[src/rtl/sram_arbiter_if.sv]
// Requester-side bus of the shared SRAM arbiter: flattened per-port request
// fields, one-hot grant, one-hot read strobe and shared read data.
interface sram_arbiter_if #(
  parameter int NUM_REQ    = 2,
  parameter int ADDR_WIDTH = 8,
  parameter int DATA_WIDTH = 64
);
  logic [NUM_REQ-1:0]            req_valid;
  logic [NUM_REQ-1:0]            req_write;
  logic [NUM_REQ*ADDR_WIDTH-1:0] req_addr;
  logic [NUM_REQ*DATA_WIDTH-1:0] req_wdata;
  logic [NUM_REQ-1:0]            req_ready;
  logic [NUM_REQ-1:0]            resp_valid;
  logic [DATA_WIDTH-1:0]         resp_rdata;

  modport master (
    output req_valid, req_write, req_addr, req_wdata,
    input  req_ready, resp_valid, resp_rdata
  );

  modport slave (
    input  req_valid, req_write, req_addr, req_wdata,
    output req_ready, resp_valid, resp_rdata
  );
endinterface

[src/rtl/sram_arbiter.sv]
// Round-robin arbiter sharing one single-port SRAM between NUM_REQ requesters;
// one access per cycle, reads return 2 cycles after grant to the issuing port.
module sram_arbiter #(
  parameter int NUM_REQ    = 2,
  parameter int ADDR_WIDTH = 8,
  parameter int DATA_WIDTH = 64
) (
  input  logic                  clk,
  input  logic                  rst,
  sram_arbiter_if.slave         bus,
  output logic [ADDR_WIDTH-1:0] sram_addr,
  output logic [DATA_WIDTH-1:0] sram_data,
  output logic                  sram_write_req,
  input  logic [DATA_WIDTH-1:0] sram_q
);
  localparam int ID_W = (NUM_REQ > 1) ? $clog2(NUM_REQ) : 1;

  logic [ID_W-1:0]       rr_ptr;
  logic [ID_W-1:0]       gnt_id;
  logic [ID_W-1:0]       rr_next;
  logic [NUM_REQ-1:0]    gnt;
  logic                  granted;
  logic                  s1_vld;
  logic [ID_W-1:0]       s1_id;
  logic [NUM_REQ-1:0]    resp_valid_q;
  logic [DATA_WIDTH-1:0] resp_rdata_q;

  // Search starts at rr_ptr and wraps; the first valid port wins.
  always_comb begin
    logic [ID_W-1:0] cand;
    cand    = '0;
    gnt     = '0;
    gnt_id  = '0;
    granted = 1'b0;
    if (!rst) begin
      for (int unsigned i = 0; i < NUM_REQ; i++) begin
        cand = ID_W'((32'(rr_ptr) + i) % NUM_REQ);
        if (!granted && bus.req_valid[cand]) begin
          granted = 1'b1;
          gnt_id  = cand;
        end
      end
    end
    if (granted) gnt[gnt_id] = 1'b1;
  end

  always_comb begin
    rr_next = (32'(gnt_id) == 32'(NUM_REQ - 1)) ? '0 : gnt_id + 1'b1;
  end

  assign bus.req_ready  = gnt;
  assign sram_addr      = bus.req_addr[gnt_id*ADDR_WIDTH +: ADDR_WIDTH];
  assign sram_data      = bus.req_wdata[gnt_id*DATA_WIDTH +: DATA_WIDTH];
  assign sram_write_req = granted & bus.req_write[gnt_id];

  // Stage 1 tracks the read while the SRAM produces q; stage 2 registers q.
  always_ff @(posedge clk) begin
    if (rst) begin
      rr_ptr       <= '0;
      s1_vld       <= 1'b0;
      s1_id        <= '0;
      resp_valid_q <= '0;
      resp_rdata_q <= '0;
    end else begin
      if (granted) rr_ptr <= rr_next;
      s1_vld       <= granted & ~bus.req_write[gnt_id];
      s1_id        <= gnt_id;
      resp_valid_q <= s1_vld ? (NUM_REQ'(1) << s1_id) : '0;
      if (s1_vld) resp_rdata_q <= sram_q;
    end
  end

  assign bus.resp_valid = resp_valid_q;
  assign bus.resp_rdata = resp_rdata_q;
endmodule

[src/flat_wrapper.sv]
// flat-port wrapper written by rule: the top's interface ports become plain ports
module sram_arbiter_flat 
#(
  parameter int NUM_REQ    = 2,
  parameter int ADDR_WIDTH = 8,
  parameter int DATA_WIDTH = 64
)
  (clk, rst, sram_addr, sram_data, sram_write_req, sram_q, bus_req_valid, bus_req_write, bus_req_addr, bus_req_wdata, bus_req_ready, bus_resp_valid, bus_resp_rdata);
  sram_arbiter_if #(.NUM_REQ(NUM_REQ), .ADDR_WIDTH(ADDR_WIDTH), .DATA_WIDTH(DATA_WIDTH)) bus_i ();
  input  logic clk;
  input  logic rst;
  output logic [ADDR_WIDTH-1:0] sram_addr;
  output logic [DATA_WIDTH-1:0] sram_data;
  output logic sram_write_req;
  input  logic [DATA_WIDTH-1:0] sram_q;
  input wire logic [$bits(bus_i.req_valid)-1:0] bus_req_valid;
  input wire logic [$bits(bus_i.req_write)-1:0] bus_req_write;
  input wire logic [$bits(bus_i.req_addr)-1:0] bus_req_addr;
  input wire logic [$bits(bus_i.req_wdata)-1:0] bus_req_wdata;
  output wire logic [$bits(bus_i.req_ready)-1:0] bus_req_ready;
  output wire logic [$bits(bus_i.resp_valid)-1:0] bus_resp_valid;
  output wire logic [$bits(bus_i.resp_rdata)-1:0] bus_resp_rdata;
  assign bus_i.req_valid = bus_req_valid;
  assign bus_i.req_write = bus_req_write;
  assign bus_i.req_addr = bus_req_addr;
  assign bus_i.req_wdata = bus_req_wdata;
  assign bus_req_ready = bus_i.req_ready;
  assign bus_resp_valid = bus_i.resp_valid;
  assign bus_resp_rdata = bus_i.resp_rdata;
  sram_arbiter #(.NUM_REQ(NUM_REQ), .ADDR_WIDTH(ADDR_WIDTH), .DATA_WIDTH(DATA_WIDTH)) u_core (.clk(clk), .rst(rst), .bus(bus_i), .sram_addr(sram_addr), .sram_data(sram_data), .sram_write_req(sram_write_req), .sram_q(sram_q));
endmodule
[config.mk]
export PLATFORM = ihp-sg13g2
export DESIGN_NAME = sram_arbiter_flat
export DESIGN_NICKNAME = d
export VERILOG_FILES = /design/src/rtl/sram_arbiter_if.sv /design/src/rtl/sram_arbiter.sv /design/src/flat_wrapper.sv
export SDC_FILE = /design/constraint.sdc
export NUM_CORES = 1
export LEC_CHECK = 0
export BUFFER_PORTS_ARGS = -buffer_cell sg13g2_buf_2
export CORE_MARGIN = 30
export CORE_UTILIZATION = 40
export DETAILED_ROUTE_END_ITERATION = 10
export PLACE_DENSITY = 0.8
export SETUP_SLACK_MARGIN = 0.15
export SLEW_MARGIN = 20
export SYNTH_ARGS = -nofsm -noshare
export SYNTH_HDL_FRONTEND = slang
export SYNTH_SLANG_ARGS = --single-unit
[constraint.sdc]
create_clock -name clk -period 2.54 [get_ports clk]
set_clock_uncertainty 0.15 [all_clocks]
set_input_delay 0.508 -clock clk [delete_from_list [all_inputs] [get_ports clk]]
set_output_delay 0.508 -clock clk [all_outputs]
set_load 0.05 [all_outputs]
=== Yosys cells after proc, flatten, opt, wreduce, memory -nomap -nowiden ===
Index checks and enable logic that the tools add are counted.

* Register bits after elaboration: 69
* Bits of input ports: 214
* Logic and storage cells: 39

* Add/sub/neg operators: 2
* Order comparisons: 4
* Shift-type cells: 3
* Mux-type cells: 17
* Bitwise gates (word level): 4
* Reduce and logical (&&, ||, !) cells: 4

{| class="wikitable"
|+ Operator list
! operator !! count
|-
| $shiftx A128 B8 Y64 || 1
|-
| $shiftx A16 B5 Y8 || 1
|-
| $mux W1 || 15
|-
| $lt A1 B2 Y1 const B || 3
|-
| $add A1 B1 Y1 const B || 2
|-
| $and A1 B1 Y1 || 2
|-
| $logic_and A1 B1 Y1 || 2
|-
| $mux W2 || 1
|-
| $not A1 Y1 || 2
|-
| $reduce_or A2 Y1 || 1
|-
| $shl A1 B1 Y2 const A || 1
|-
| $demux W1 S1 || 1
|-
| $ge A1 B1 Y1 const B || 1
|-
| $logic_not A1 Y1 || 1
|}

=== Depth between registers and ports, before layout ===
Gate-level depths: netlist (run 1).

* Word-level depth: 13
* Depth in mapped cells: 6

=== Least setup slack after synthesis (run 1) ===
Ideal clock, no wire load.

* Path type: input to output
* Start: input rst
* End: output sram_data[10]
* Arrival: 1.187 ns
* Required time: 1.882 ns
* Slack: 0.695 ns
* Cell stages on the path: 6
* Buffers on the path: 3
* Cells stage by stage: buf_8 nor2b_2 and2_2 buf_16 buf_16 mux2_1

* Longest elaborated chain between the ends: 2

{| class="wikitable"
|+ Ends and longest elaborated chain
! item !! RTL line !! text
|-
| start, declared || flat_wrapper.sv:11 || <nowiki>input logic rst;</nowiki>
|-
| $mux W1 || sram_arbiter.sv:35 || <nowiki>if (!rst) begin</nowiki>
|-
| $shiftx A128 B8 Y64 || sram_arbiter.sv:53 || <nowiki>assign sram_data = bus.req_wdata[gnt_id*DATA_WIDTH +: DATA_WIDTH];</nowiki>
|-
| end, declared || flat_wrapper.sv:13 || <nowiki>output logic [DATA_WIDTH-1:0] sram_data;</nowiki>
|}

Every way passes these cells.

=== Final worst setup path (run 1) ===
* Start: input bus_req_valid[1]
* End: output sram_data[36]

* Longest elaborated chain between the ends: 9
* Elaborated cells between the ends (all ways): 12
* Those cells by class: 1 x shift; 9 x mux; 2 x reduce/logical

{| class="wikitable"
|+ Ends and longest elaborated chain
! item !! RTL line !! text
|-
| start, declared || flat_wrapper.sv:16 || <nowiki>input wire logic [$bits(bus_i.req_valid)-1:0] bus_req_valid;</nowiki>
|-
| $mux W1 (not written as such) (2 in series) || sram_arbiter.sv:38 || <nowiki>if (!granted && bus.req_valid[cand]) begin</nowiki>
|-
| $mux W1 || sram_arbiter.sv:38 ||
|-
| $mux W1 || sram_arbiter.sv:35 ||
|-
| $logic_not A1 Y1 || sram_arbiter.sv:38 ||
|-
| $logic_and A1 B1 Y1 || sram_arbiter.sv:38 ||
|-
| $mux W1 * || sram_arbiter.sv:38 ||
|-
| $mux W1 * || sram_arbiter.sv:35 ||
|-
| $shiftx A128 B8 Y64 * || sram_arbiter.sv:53 ||
|}

Every way passes the cells marked *; elsewhere a longest branch is shown, timed or not. The select of a mux whose other input is x is not followed.

==> out/summary.md, run 1 <==
The final critical-path required period works out to 2.23 ns. For this run, the leading register cell type out of synthesis is sg13g2_dfrbpq_1. Number of antenna violations at the first check in global routing: 0. TritonCTS built the clock tree.

Critical register-to-register path startpoint: u_core.s1_vld. In this run the deepest clock path goes through 2 buffers. Across the VDD grid, the largest voltage drop is 11.8 mV.

At the pin with the least slew margin, the transition time is 0.228 ns. The count of hold-fix buffers inserted at cts is 0. Setup repair after global routing left no endpoint under its margin.

Timing would allow up to 0.449 GHz. The post-detailed-route count of antenna-violating nets came out at 0. The floorplan step set the die width to 192 um.

From synthesis to final layout, the design area changed by 56.6%. The level count of the clock H-tree was 4. The final reports fail on fanout limit. The tapcell count was 0.

The library cell with the highest instance count after synthesis is sg13g2_nand2_1. Class of the most critical hold timing path: reg2reg. In the routed layout, each cell is associated on average with a via count of 4.93.

The worst hold path depth was 1; the internal reg-to-reg setup slack was 1.14 ns. The number of clock sinks is 69, and the area after detailed placement is 10400 um2. Data arrives at the worst endpoint at 1.57 ns. In this run the static leakage power is 0.454 uW.

Measured in cells, the most critical reg-to-reg path has a length of 6. The final setup violation count was 0. Sequential cell area fraction in the yosys report: 0.488.

After routing the design area is 10800 um2. The netlist uses 19 different library cells. The max-fanout violation count was 1; the residual DRC count was 0. For the number of diodes, the log shows 0.

Measured along the y axis, the die boundary spans 192 um. In this run the power density over the cells is 274 nW/um2. Number of warnings reported in the yosys synthesis log: 1. The fraction of the core area covered by cells at the end of the flow was 0.644; the count of input and output buffers was 354. The congestion estimate from routability-driven global placement came to 0.747. For this block, wires on Metal2 add up to 13.4 mm. Final hold analysis gives a worst-case slack of 0.0970 ns. The final layout contains routed wiring with a total length of 29.8 mm.

Detailed placement finished with a half-perimeter wire length of 26.8 mm. The commonest cells after synthesis are sg13g2_nand2_1, sg13g2_mux2_1, sg13g2_dfrbpq_1, sg13g2_a21oi_1, sg13g2_buf_1. Along the worst path, the maximum fanout reaches 8.

Final routed wire length divided by cell count: 35.3 um. The end of the worst register-to-register path is u_core.bus.resp_rdata[52]. The synthesized design spends more area on one cell type than any other, namely sg13g2_dfrbpq_1.

The cell count after synthesis came out at 384. The final layout contains 1049 nets. The top-level I/O count was 355; the clock transition at the registers of the reported paths was 0.03 ns. The endpoint type of the worst setup path is an output port.

The setup TNS was 0 ns; the hold violation count in the final report was 0. The tree is rooted in a sg13g2_buf_4. Total power for the finished layout comes to 2970 uW. The vias after detailed routing came out at 4157.

The worst setup path is of the in2out kind. The fraction of final layout cells with drive strength greater than 1 was 0.451. The logs give 0.909 for the worst-case headroom to the max-slew limit and 0 for the number of gates given a new drive strength after cts. The tools report the total global routing track utilization as 0.105. STA puts the critical path data required time at 1.88 ns. The summed instance area of the synthesized netlist is 6930 um2, and the average footprint of a synthesized cell is 18.0 um2.

By area the synthesized netlist is led by sg13g2_dfrbpq_1, sg13g2_mux2_1, sg13g2_nand2_1, sg13g2_a21oi_1, sg13g2_buf_16. The run gives 0 as the total overflow reported by the global router. Clock latency on the worst-skew pair, taken at its later pin, is 0.32 ns. The routed wire length on Metal4 was 603 um; the wire length on Metal3 was 15.8 mm.

The initialized floorplan defines 34 standard-cell rows. The final max-slew violation count was 0; the core footprint was 16800 um2. STA classifies the critical path startpoint as an input pin. The run gives 4405 as the via count of the first global-routing pass. The run finished, with violations left. The run gives 0 as the count of maximum capacitance violations. The first global-routing pass estimated 39.3 mm of wire. In this run the most critical hold path is launched from u_core.s1_id. The first detailed-routing pass ran for 4 iterations.

The top cell type's share of synthesized area is 0.488, and the pin count of the biggest net entering global routing is 17. For this block, the initial DRC count from the detailed router was 280. The tools report the filler cell count as 843. The path with the worst hold slack has its endpoint at u_core.bus.resp_valid[0]. For the effective utilization at floorplan, the log shows 0.411. Once the clock tree was built, the setup fixing pass inserted 0 buffers. Part of the cycle the worst path needs: 0.878.

In this run, synthesis produced a sequential element count of 69. The die area is 36700 um2. The total CTS buffers came out at 17.
per-layer routing:
metal,vias to the layer above,track usage,share of wire
Metal1,2189,-,-
Metal5,-,0,0
Metal2,1886,0.221,0.45
Metal4,0,0.00340,0.020
Metal3,82,0.198,0.53
kinds of logic (layout without fill, tap and decap cells):
| group | count (synthesis) | in the layout | synth area share |
|---|---|---|---|
| flip-flops | 69 | 69 | 0.488 |
| multiplexers | 72 | 72 | 0.189 |
| buffers and inverters | 33 | 425 | 0.0806 |
| AND/OR/NAND/NOR | 142 | 142 | 0.154 |
| other | 1 | 69 | 0.00105 |
| AO/OA/AOI/OAI | 67 | 67 | 0.0877 |
flip-flops by register name (all words and copies together), names as in the netlist:
name / flops
u_core.bus.resp_rdata: 64
u_core.bus.resp_valid: 2
u_core.rr_ptr: 1
u_core.s1_id: 1
u_core.s1_vld: 1
power by group:
| group | internal [uW] | switching, uW |
|---|---|---|
| Sequential | 1530 | 15.7 |
| Combinational | 236 | 401 |
| Clock | 486 | 303 |
| Total | 2250 | 720 |
per-stage QoR:
stage               worst slack [ns]  std cells
floorplan                      0.695        452
global placement               0.378        816
detailed placement             0.305        816
CTS                            0.312        844
global route                   0.232        844
finish                         0.311        844
placed cells by master (no fill, tap or decap), drive strengths merged:
cell	netlist	routed
mux2	72	72
buf	31	412
nor3	2	2
nor2b	1	1
and2	2	2
nand2b	2	2
dfrbpq	69	69
nand3b	2	2
nand3	2	2
nor2	1	1
nand2	130	130
tiehi	1	69
inv	2	13
a21oi	67	67
worst max-delay path, stage by stage:
cell,delay [ns]
sg13g2_buf_2,0.07
sg13g2_nor2b_2,0.11
sg13g2_and2_2,0.14
sg13g2_buf_2,0.14
sg13g2_buf_1,0.22
sg13g2_mux2_1,0.22
sg13g2_buf_2,0.15
how the worst max path moves through the flow:
stage                startpoint            end  slack, ns  cells past startpoint
5_1_grt        bus_req_valid[1]  sram_data[33]       0.23                      7
3_5_place_dp   bus_req_valid[1]  sram_data[33]       0.30                      7
4_1_cts        bus_req_valid[1]  sram_data[36]       0.31                      7
3_3_place_gp   bus_req_valid[1]  sram_data[60]       0.38                      7
2_1_floorplan               rst  sram_data[10]       0.69                      6
6_report       bus_req_valid[1]  sram_data[36]       0.31                      7
final cells by class:
class                      count  area [um2]  area share
timing repair buffer         395        3520       0.325
tie                           69         501      0.0462
clock buffer                  17         392      0.0361
inverter                       2        10.9     0.00100
clock inverter                11        59.9     0.00552
multi-input combinational    281        2980       0.275
sequential                    69        3380       0.312
Power figures use the tool's default switching activity.
==> inputs of run 2 (changes only) <==
--- a/config.mk
+++ b/config.mk
@@ -6,10 +6,12 @@
 export NUM_CORES = 1
 export LEC_CHECK = 0
 export BUFFER_PORTS_ARGS = -buffer_cell sg13g2_buf_2
+export CAP_MARGIN = 0
 export CORE_MARGIN = 30
 export CORE_UTILIZATION = 40
 export DETAILED_ROUTE_END_ITERATION = 10
 export PLACE_DENSITY = 0.8
+export REMOVE_ABC_BUFFERS = 1
 export SETUP_SLACK_MARGIN = 0.15
 export SLEW_MARGIN = 20
 export SYNTH_ARGS = -nofsm -noshare
==> out/summary.md, run 2 (synthesis gave the netlist of run 1 again) <==
The worst-case headroom to the max-slew limit was 0.914 (was 0.909). The commonest non-fill, non-tap cell in the layout is sg13g2_buf_2 (unchanged). Sequence of cells on the critical path: buf_2 -> nor2b_2 -> and2_2 -> buf_2 -> buf_8 -> buf_2 -> buf_1 -> mux2_1 -> buf_2 (was buf_2 -> nor2b_2 -> and2_2 -> buf_2 -> buf_1 -> mux2_1 -> buf_2).

The largest delay contributor family on the critical path is buffers and inverters (unchanged). The power density over cell area works out to 274 nW/um2 (about the same). The maximum root-to-sink buffer count was 2 (unchanged); the final routed wire length divided by cell count was 36.7 um (was 35.3 um). The total global routing track utilization is 0.111 (was 0.105). The total CTS buffers was 17 (unchanged); the number of antenna violations at the first check in global routing was 0 (unchanged).

The run finished, with violations left. The final max-slew violation count was 0 (unchanged). The path type of the worst setup path was in2out (unchanged). The logs give 1056 (was 1049) for the net total in the final layout and 0 ns (unchanged) for the setup TNS. Violations in the final reports: fanout limit (unchanged). The run gives 7.22 mV (was 11.8 mV) as the maximum ir drop on the vdd rail.

The total detailed-routing wirelength is 31.2 mm (was 29.8 mm), and the core footprint is 16800 um2 (unchanged). The tools report the worst hold slack as 0.103 ns (was 0.0970 ns). The endpoint type of the worst setup path was an output port (unchanged). The logs give 1.88 ns (about the same) for the critical path data required time and 16.7 mm (was 15.8 mm) for the wire length on Metal3. The effective utilization at floorplan is 0.411 (unchanged), and the final setup violation count is 0 (unchanged).

Die extent in x: 192 um (unchanged). For the pin count of the biggest net entering global routing, the log shows 17 (unchanged). The class of the most critical hold timing path was reg2reg (unchanged).

The post-route cell area was 10900 um2 (was 10800 um2). Most frequent cells in the layout: sg13g2_buf_2, sg13g2_nand2_1, sg13g2_mux2_1 (unchanged). For the buffer count from post-CTS setup fixing, the log shows 0 (unchanged). Part of the cycle the worst path needs: 0.893 (was 0.878). The hold violation count in the final report is 0 (unchanged), and the wire length on Metal2 is 13.7 mm (was 13.4 mm). The height of the chip works out to 192 um (unchanged). The start point of the worst hold path is u_core.s1_id (unchanged).

For the insertion delay to the later sink of the worst-skew pair, the log shows 0.33 ns (was 0.32 ns). The per-cell via count in the routed design is 5.00 (was 4.93). Fraction of the core area covered by cells at the end of the flow: 0.649 (was 0.644). The run gives 0.446 uW (was 0.454 uW) as the leakage power of the design. The longest individual stage delay on the worst path came out at 0.16 ns (was 0.22 ns). TritonCTS built the clock tree.

The run gives 4256 (was 4157) as the vias after detailed routing. The master of the slowest instance on the critical path was sg13g2_and2_2 (was sg13g2_buf_1). The upper clock frequency limit is 0.441 GHz (was 0.449 GHz), and the count of TritonRoute iterations in the first routing pass is 6 (was 4). The critical register-to-register path startpoint was u_core.s1_vld (unchanged).

The area after detailed placement came out at 10500 um2 (was 10400 um2). The final critical-path required period came out at 2.27 ns (was 2.23 ns). The master cell of the clock root buffer is sg13g2_buf_4 (unchanged). The largest fanout of any net on the critical path is 8 (unchanged), and the total overflow reported by the global router is 0 (unchanged). The arrival time at the worst endpoint is 1.61 ns (was 1.57 ns), and the clock transition at the registers of the reported paths is 0.03 ns (about the same). The via count of the first global-routing pass was 4604 (was 4405); the count of buffering cells on the critical path with inverters included was 6 (was 4). The tools report the post-detailed-route count of antenna-violating nets as 0 (unchanged). The level count of the clock H-tree was 4 (unchanged); the flip-flop count of the largest register, all copies and words added was 64 (unchanged). The number of clock sinks came out at 69 (unchanged). The die area is 36700 um2 (unchanged). The number of diodes is 0 (unchanged), and the count of input and output buffers is 354 (unchanged). The number of placement rows was 34 (unchanged); the violation count after the first detailed-routing iteration was 287 (was 280).

The most used cell along the critical path is sg13g2_buf_2 (unchanged). The final RePlAce weighted congestion came out at 0.761 (was 0.747). The measured slew at the worst slew-check pin is 0.216 ns (was 0.228 ns), and the fraction of final layout cells with drive strength greater than 1 is 0.449 (was 0.451).

The tools report the routed wire length on Metal4 as 809 um (was 603 um). Tapcell count: 0 (unchanged). The tools report the start point of the critical path as bus_req_valid[1] (unchanged). The first-pass GRT wire length is 41.6 mm (was 39.3 mm), and the final HPWL from detailed placement is 28.1 mm (was 26.8 mm). The layout overhead on the synthesized area works out to 57.7% (was 56.6%). Count of maximum capacitance violations: 0 (unchanged). The category of the worst setup path launch point is an input pin (unchanged). The top-level I/O count is 355 (unchanged). The residual DRC count was 0 (unchanged). Setup repair after global routing left no endpoint under its margin. The run gives 1 (unchanged) as the max-fanout violation count.
-- run 2: changes by cell type in the layout (fill, tap and decap cells not counted) --
| cell | previous run | this run |
|---|---|---|
| sg13g2_buf_1 | 34 | 40 |
| sg13g2_buf_2 | 361 | 360 |
| sg13g2_buf_8 | 16 | 18 |
-- run 2: cell type report --
cell class / instances / area [um2]
Inverter: 2 / 10.9
Multi-Input combinational cell: 281 / 2980
Clock buffer: 17 / 392
Sequential cell: 69 / 3380
Clock inverter: 11 / 59.9
Timing Repair Buffer: 402 / 3600
Tie cell: 69 / 501
Fill cell: 867 / 5910
-- run 2: report_power, final --
part | switching (uW) | internal (uW)
clock network | 311 | 487
logic | 407 | 240
registers | 15.5 | 1530
-- run 2: repair_timing --
action	CTS	global route
hold buffers	0	0
resized for setup	0	1
endpoints found under the setup margin	0	1
-- run 2: metal layers --
metal,GRT usage,part of all wire
Metal5,0,0
Metal4,0.00959,0.026
Metal3,0.208,0.53
Metal2,0.227,0.44
-- run 2: final timing paths --
kind	cells after the start	slack, ns	end
max reg2reg	6	1.12	u_core.bus.resp_rdata[14]
max	9	0.27	sram_data[0]
min reg2reg	1	0.10	u_core.bus.resp_valid[0]
min	1	0.10	u_core.bus.resp_valid[0]
-- run 2: worst reg2reg max path, stage delays in order, from the launching register on --
cell             delay (ns)
sg13g2_dfrbpq_1        0.19
sg13g2_buf_1           0.19
sg13g2_buf_1           0.19
sg13g2_buf_1           0.19
sg13g2_buf_1           0.20
sg13g2_nand2_1         0.09
sg13g2_a21oi_1         0.08
-- run 2: through the flow --
step | setup WS, ns | cells | power [uW]
floorplan | 0.188 | 421 | 1920
global placement | 0.393 | 821 | 2190
detailed placement | 0.206 | 823 | 2200
CTS | 0.206 | 851 | 3000
global route | 0.208 | 851 | 3080
finish | 0.273 | 851 | 2990
==> inputs of run 3 (changes only) <==
--- a/config.mk
+++ b/config.mk
@@ -10,6 +10,7 @@
 export CORE_MARGIN = 30
 export CORE_UTILIZATION = 40
 export DETAILED_ROUTE_END_ITERATION = 10
+export HOLD_SLACK_MARGIN = 0.12
 export PLACE_DENSITY = 0.8
 export REMOVE_ABC_BUFFERS = 1
 export SETUP_SLACK_MARGIN = 0.15
==> constraint.sdc (replaced) <==
create_clock -name clk -period 2.54 [get_ports clk]
set_clock_uncertainty 0.15 [all_clocks]
set_input_delay 0.508 -clock clk [delete_from_list [all_inputs] [get_ports clk]]
set_output_delay 0.508 -clock clk [all_outputs]
set_load 0.02 [all_outputs]
==> out/summary.md, run 3 (synthesis gave the netlist of run 1 again) <==
The tools report the die area as 36700 um2 (unchanged). The run gives 69 (unchanged) as the number of clock sinks. The longest individual stage delay on the worst path is 0.24 ns (was 0.16 ns). The max-fanout violation count is 1 (unchanged), and the total detailed-routing wirelength is 30.0 mm (was 31.2 mm). Violations in the final reports: fanout limit (unchanged). Path type of the worst setup path: in2out (unchanged). Layout overhead on the synthesized area: 57.1% (was 57.7%). The die extent in x was 192 um (unchanged). The worst hold slack came out at 0.120 ns (was 0.103 ns). The master of the slowest instance on the critical path was sg13g2_buf_1 (was sg13g2_and2_2).

The run gives 0.294 ns (was 0.206 ns) as the worst-case setup slack after placement. The logs give 1.61 ns (about the same) for the arrival time at the worst endpoint and 1.05 ns (was 1.12 ns) for the internal reg-to-reg setup slack. The category of the worst setup path launch point is an input pin (unchanged). The fraction of final layout cells with drive strength greater than 1 was 0.446 (was 0.449). The count of buffering cells on the critical path with inverters included is 4 (was 6), and the power density over cell area is 260 nW/um2 (was 274 nW/um2). The run gives 0 ns (unchanged) as the setup TNS. The flip-flop count of the largest register, all copies and words added is 64 (unchanged). Per-cell via count in the routed design: 4.86 (was 5.00). The worst-case headroom to the max-slew limit was 0.911 (was 0.914); the total overflow reported by the global router was 0 (unchanged). The tools report the hold violation count in the final report as 0 (unchanged). The tools report the end of the worst register-to-register path as u_core.bus.resp_rdata[14] (unchanged).

The run gives 10400 um2 (was 10500 um2) as the area after detailed placement. The vias after detailed routing is 4124 (was 4256). The upper clock frequency limit was 0.442 GHz (was 0.441 GHz). Number of gates on the worst path with buffers counted: 7 (was 9). Count of input and output buffers: 354 (unchanged).

The tools report the master cell of the clock root buffer as sg13g2_buf_4 (unchanged). The first-pass GRT wire length is 39.8 mm (was 41.6 mm), and the level count of the clock H-tree is 4 (unchanged). The net total in the final layout is 1053 (was 1056), and the top-level I/O count is 355 (unchanged).

Final critical-path required period: 2.26 ns (was 2.27 ns). The depth of the worst register-to-register path came out at 7 (was 6). The residual DRC count was 0 (unchanged).

The filler cell count was 866 (was 867). The critical path capture point is sram_data[59] (was sram_data[0]). The final max-slew violation count was 0 (unchanged). The maximum ir drop on the vdd rail is 6.49 mV (was 7.22 mV), and the height of the chip is 192 um (unchanged).

The worst path setup slack after routing was 0.276 ns (was 0.273 ns). The number of gates given a new drive strength after cts was 0 (unchanged); the core footprint was 16800 um2 (unchanged). The tools report the number of antenna violations at the first check in global routing as 0 (unchanged). The final routed wire length divided by cell count was 35.4 um (was 36.7 um); the largest fanout of any net on the critical path was 8 (unchanged). Setup repair after global routing left no endpoint under its margin. The tools report the insertion delay to the later sink of the worst-skew pair as 0.33 ns (about the same). Critical register-to-register path startpoint: u_core.s1_vld (unchanged).

Class of the most critical hold timing path: reg2reg (unchanged). Part of the cycle the worst path needs: 0.891 (was 0.893). The run gives 4419 (was 4604) as the via count of the first global-routing pass. The largest delay contributor family on the critical path is buffers and inverters (unchanged). The count of TritonRoute iterations in the first routing pass is 4 (was 6). Sequence of cells on the critical path: buf_2 -> nor2b_2 -> and2_2 -> buf_1 -> buf_1 -> mux2_1 -> buf_2 (was buf_2 -> nor2b_2 -> and2_2 -> buf_2 -> buf_8 -> buf_2 -> buf_1 -> mux2_1 -> buf_2).

The logs give 0.447 uW (was 0.446 uW) for the leakage power of the design and 17 (unchanged) for the total CTS buffers. The pin count of the biggest net entering global routing came out at 17 (unchanged). The count of maximum capacitance violations is 0 (unchanged). The buffer count from post-CTS setup fixing is 0 (unchanged). The total global routing track utilization is 0.106 (was 0.111). The post-route cell area is 10900 um2 (about the same), and the final setup violation count is 0 (unchanged).

Most frequent cells in the layout: sg13g2_buf_2, sg13g2_nand2_1, sg13g2_mux2_1 (unchanged). The final RePlAce weighted congestion was 0.766 (was 0.761); the final HPWL from detailed placement was 27.2 mm (was 28.1 mm). The clock transition at the registers of the reported paths is 0.03 ns (about the same). The number of placement rows is 34 (unchanged), and the maximum root-to-sink buffer count is 2 (unchanged). The post-detailed-route count of antenna-violating nets came out at 0 (unchanged). The start point of the critical path is bus_req_valid[1] (unchanged).

Commonest non-fill, non-tap cell in the layout: sg13g2_buf_2 (unchanged). The flow ran to the end, but the final reports show violations. TritonCTS built the clock tree. The tools report the number of diodes as 0 (unchanged). The logs give 0 (unchanged) for the tapcell count and 0.411 (unchanged) for the effective utilization at floorplan.

The measured slew at the worst slew-check pin is 0.222 ns (was 0.216 ns). The violation count after the first detailed-routing iteration was 260 (was 287); the critical path data required time was 1.88 ns (about the same). Endpoint type of the worst setup path: an output port (unchanged).
[run 3: changes by cell type in the layout (fill, tap and decap cells not counted)]
cell | before | now
sg13g2_buf_4 | 1 | 2
sg13g2_buf_8 | 18 | 16
sg13g2_buf_2 | 360 | 357
sg13g2_dlygate4sd3_1 | 0 | 1
[run 3: what timing repair did]
item                       CTS  global route
setup endpoints to repair    0             0
hold buffers                 1             0
hold endpoints to repair     1             0
[run 3: per-layer routing]
metal / share of wire / GRT usage / routed length, um
Metal2: 0.44 / 0.216 / 13100
Metal3: 0.55 / 0.208 / 16500
Metal4: 0.015 / 0.000607 / 453
Metal5: 0.00023 / 0 / 7
[run 3: through the flow]
stage               utilization  total power, uW  std cells
floorplan                     -             1780        421
global placement          0.619             2040        819
detailed placement        0.619             2050        819
CTS                       0.646             2840        848
global route              0.646             2930        848
finish                    0.646             2830        848
[run 3: area by class of cell]
| cell class | instances | area, um2 | area share |
|---|---|---|---|
| Clock buffer | 17 | 392 | 0.0360 |
| Clock inverter | 11 | 59.9 | 0.00550 |
| Inverter | 2 | 10.9 | 0.00100 |
| Multi-Input combinational cell | 281 | 2980 | 0.274 |
| Sequential cell | 69 | 3380 | 0.311 |
| Tie cell | 69 | 501 | 0.0460 |
| Timing Repair Buffer | 399 | 3560 | 0.327 |
[run 3: worst min-delay path by stage]
stage | cells after the start | slack (ns) | from | end
after detailed placement | 1 | 0.09 | u_core.s1_id | u_core.bus.resp_valid[0]
after global placement | 1 | 0.09 | u_core.s1_id | u_core.bus.resp_valid[0]
after floorplan | 1 | 0.08 | u_core.s1_id | u_core.bus.resp_valid[0]
final | 2 | 0.12 | u_core.s1_id | u_core.bus.resp_valid[1]
after global routing | 2 | 0.16 | u_core.s1_id | u_core.bus.resp_valid[1]
after CTS | 2 | 0.13 | u_core.s1_id | u_core.bus.resp_valid[1]
[run 3: report_power, final]
part | internal [uW] | total (uW) | switching, uW
logic | 235 | 495 | 260
registers | 1530 | 1550 | 15.6
clock network | 487 | 789 | 301
total | 2250 | 2830 | 577
[run 3: tightest hold or removal path: stages (launching register included)]
cell and delay (ns):
sg13g2_dfrbpq_1 0.17, sg13g2_inv_1 0.03, sg13g2_nor3_1 0.03
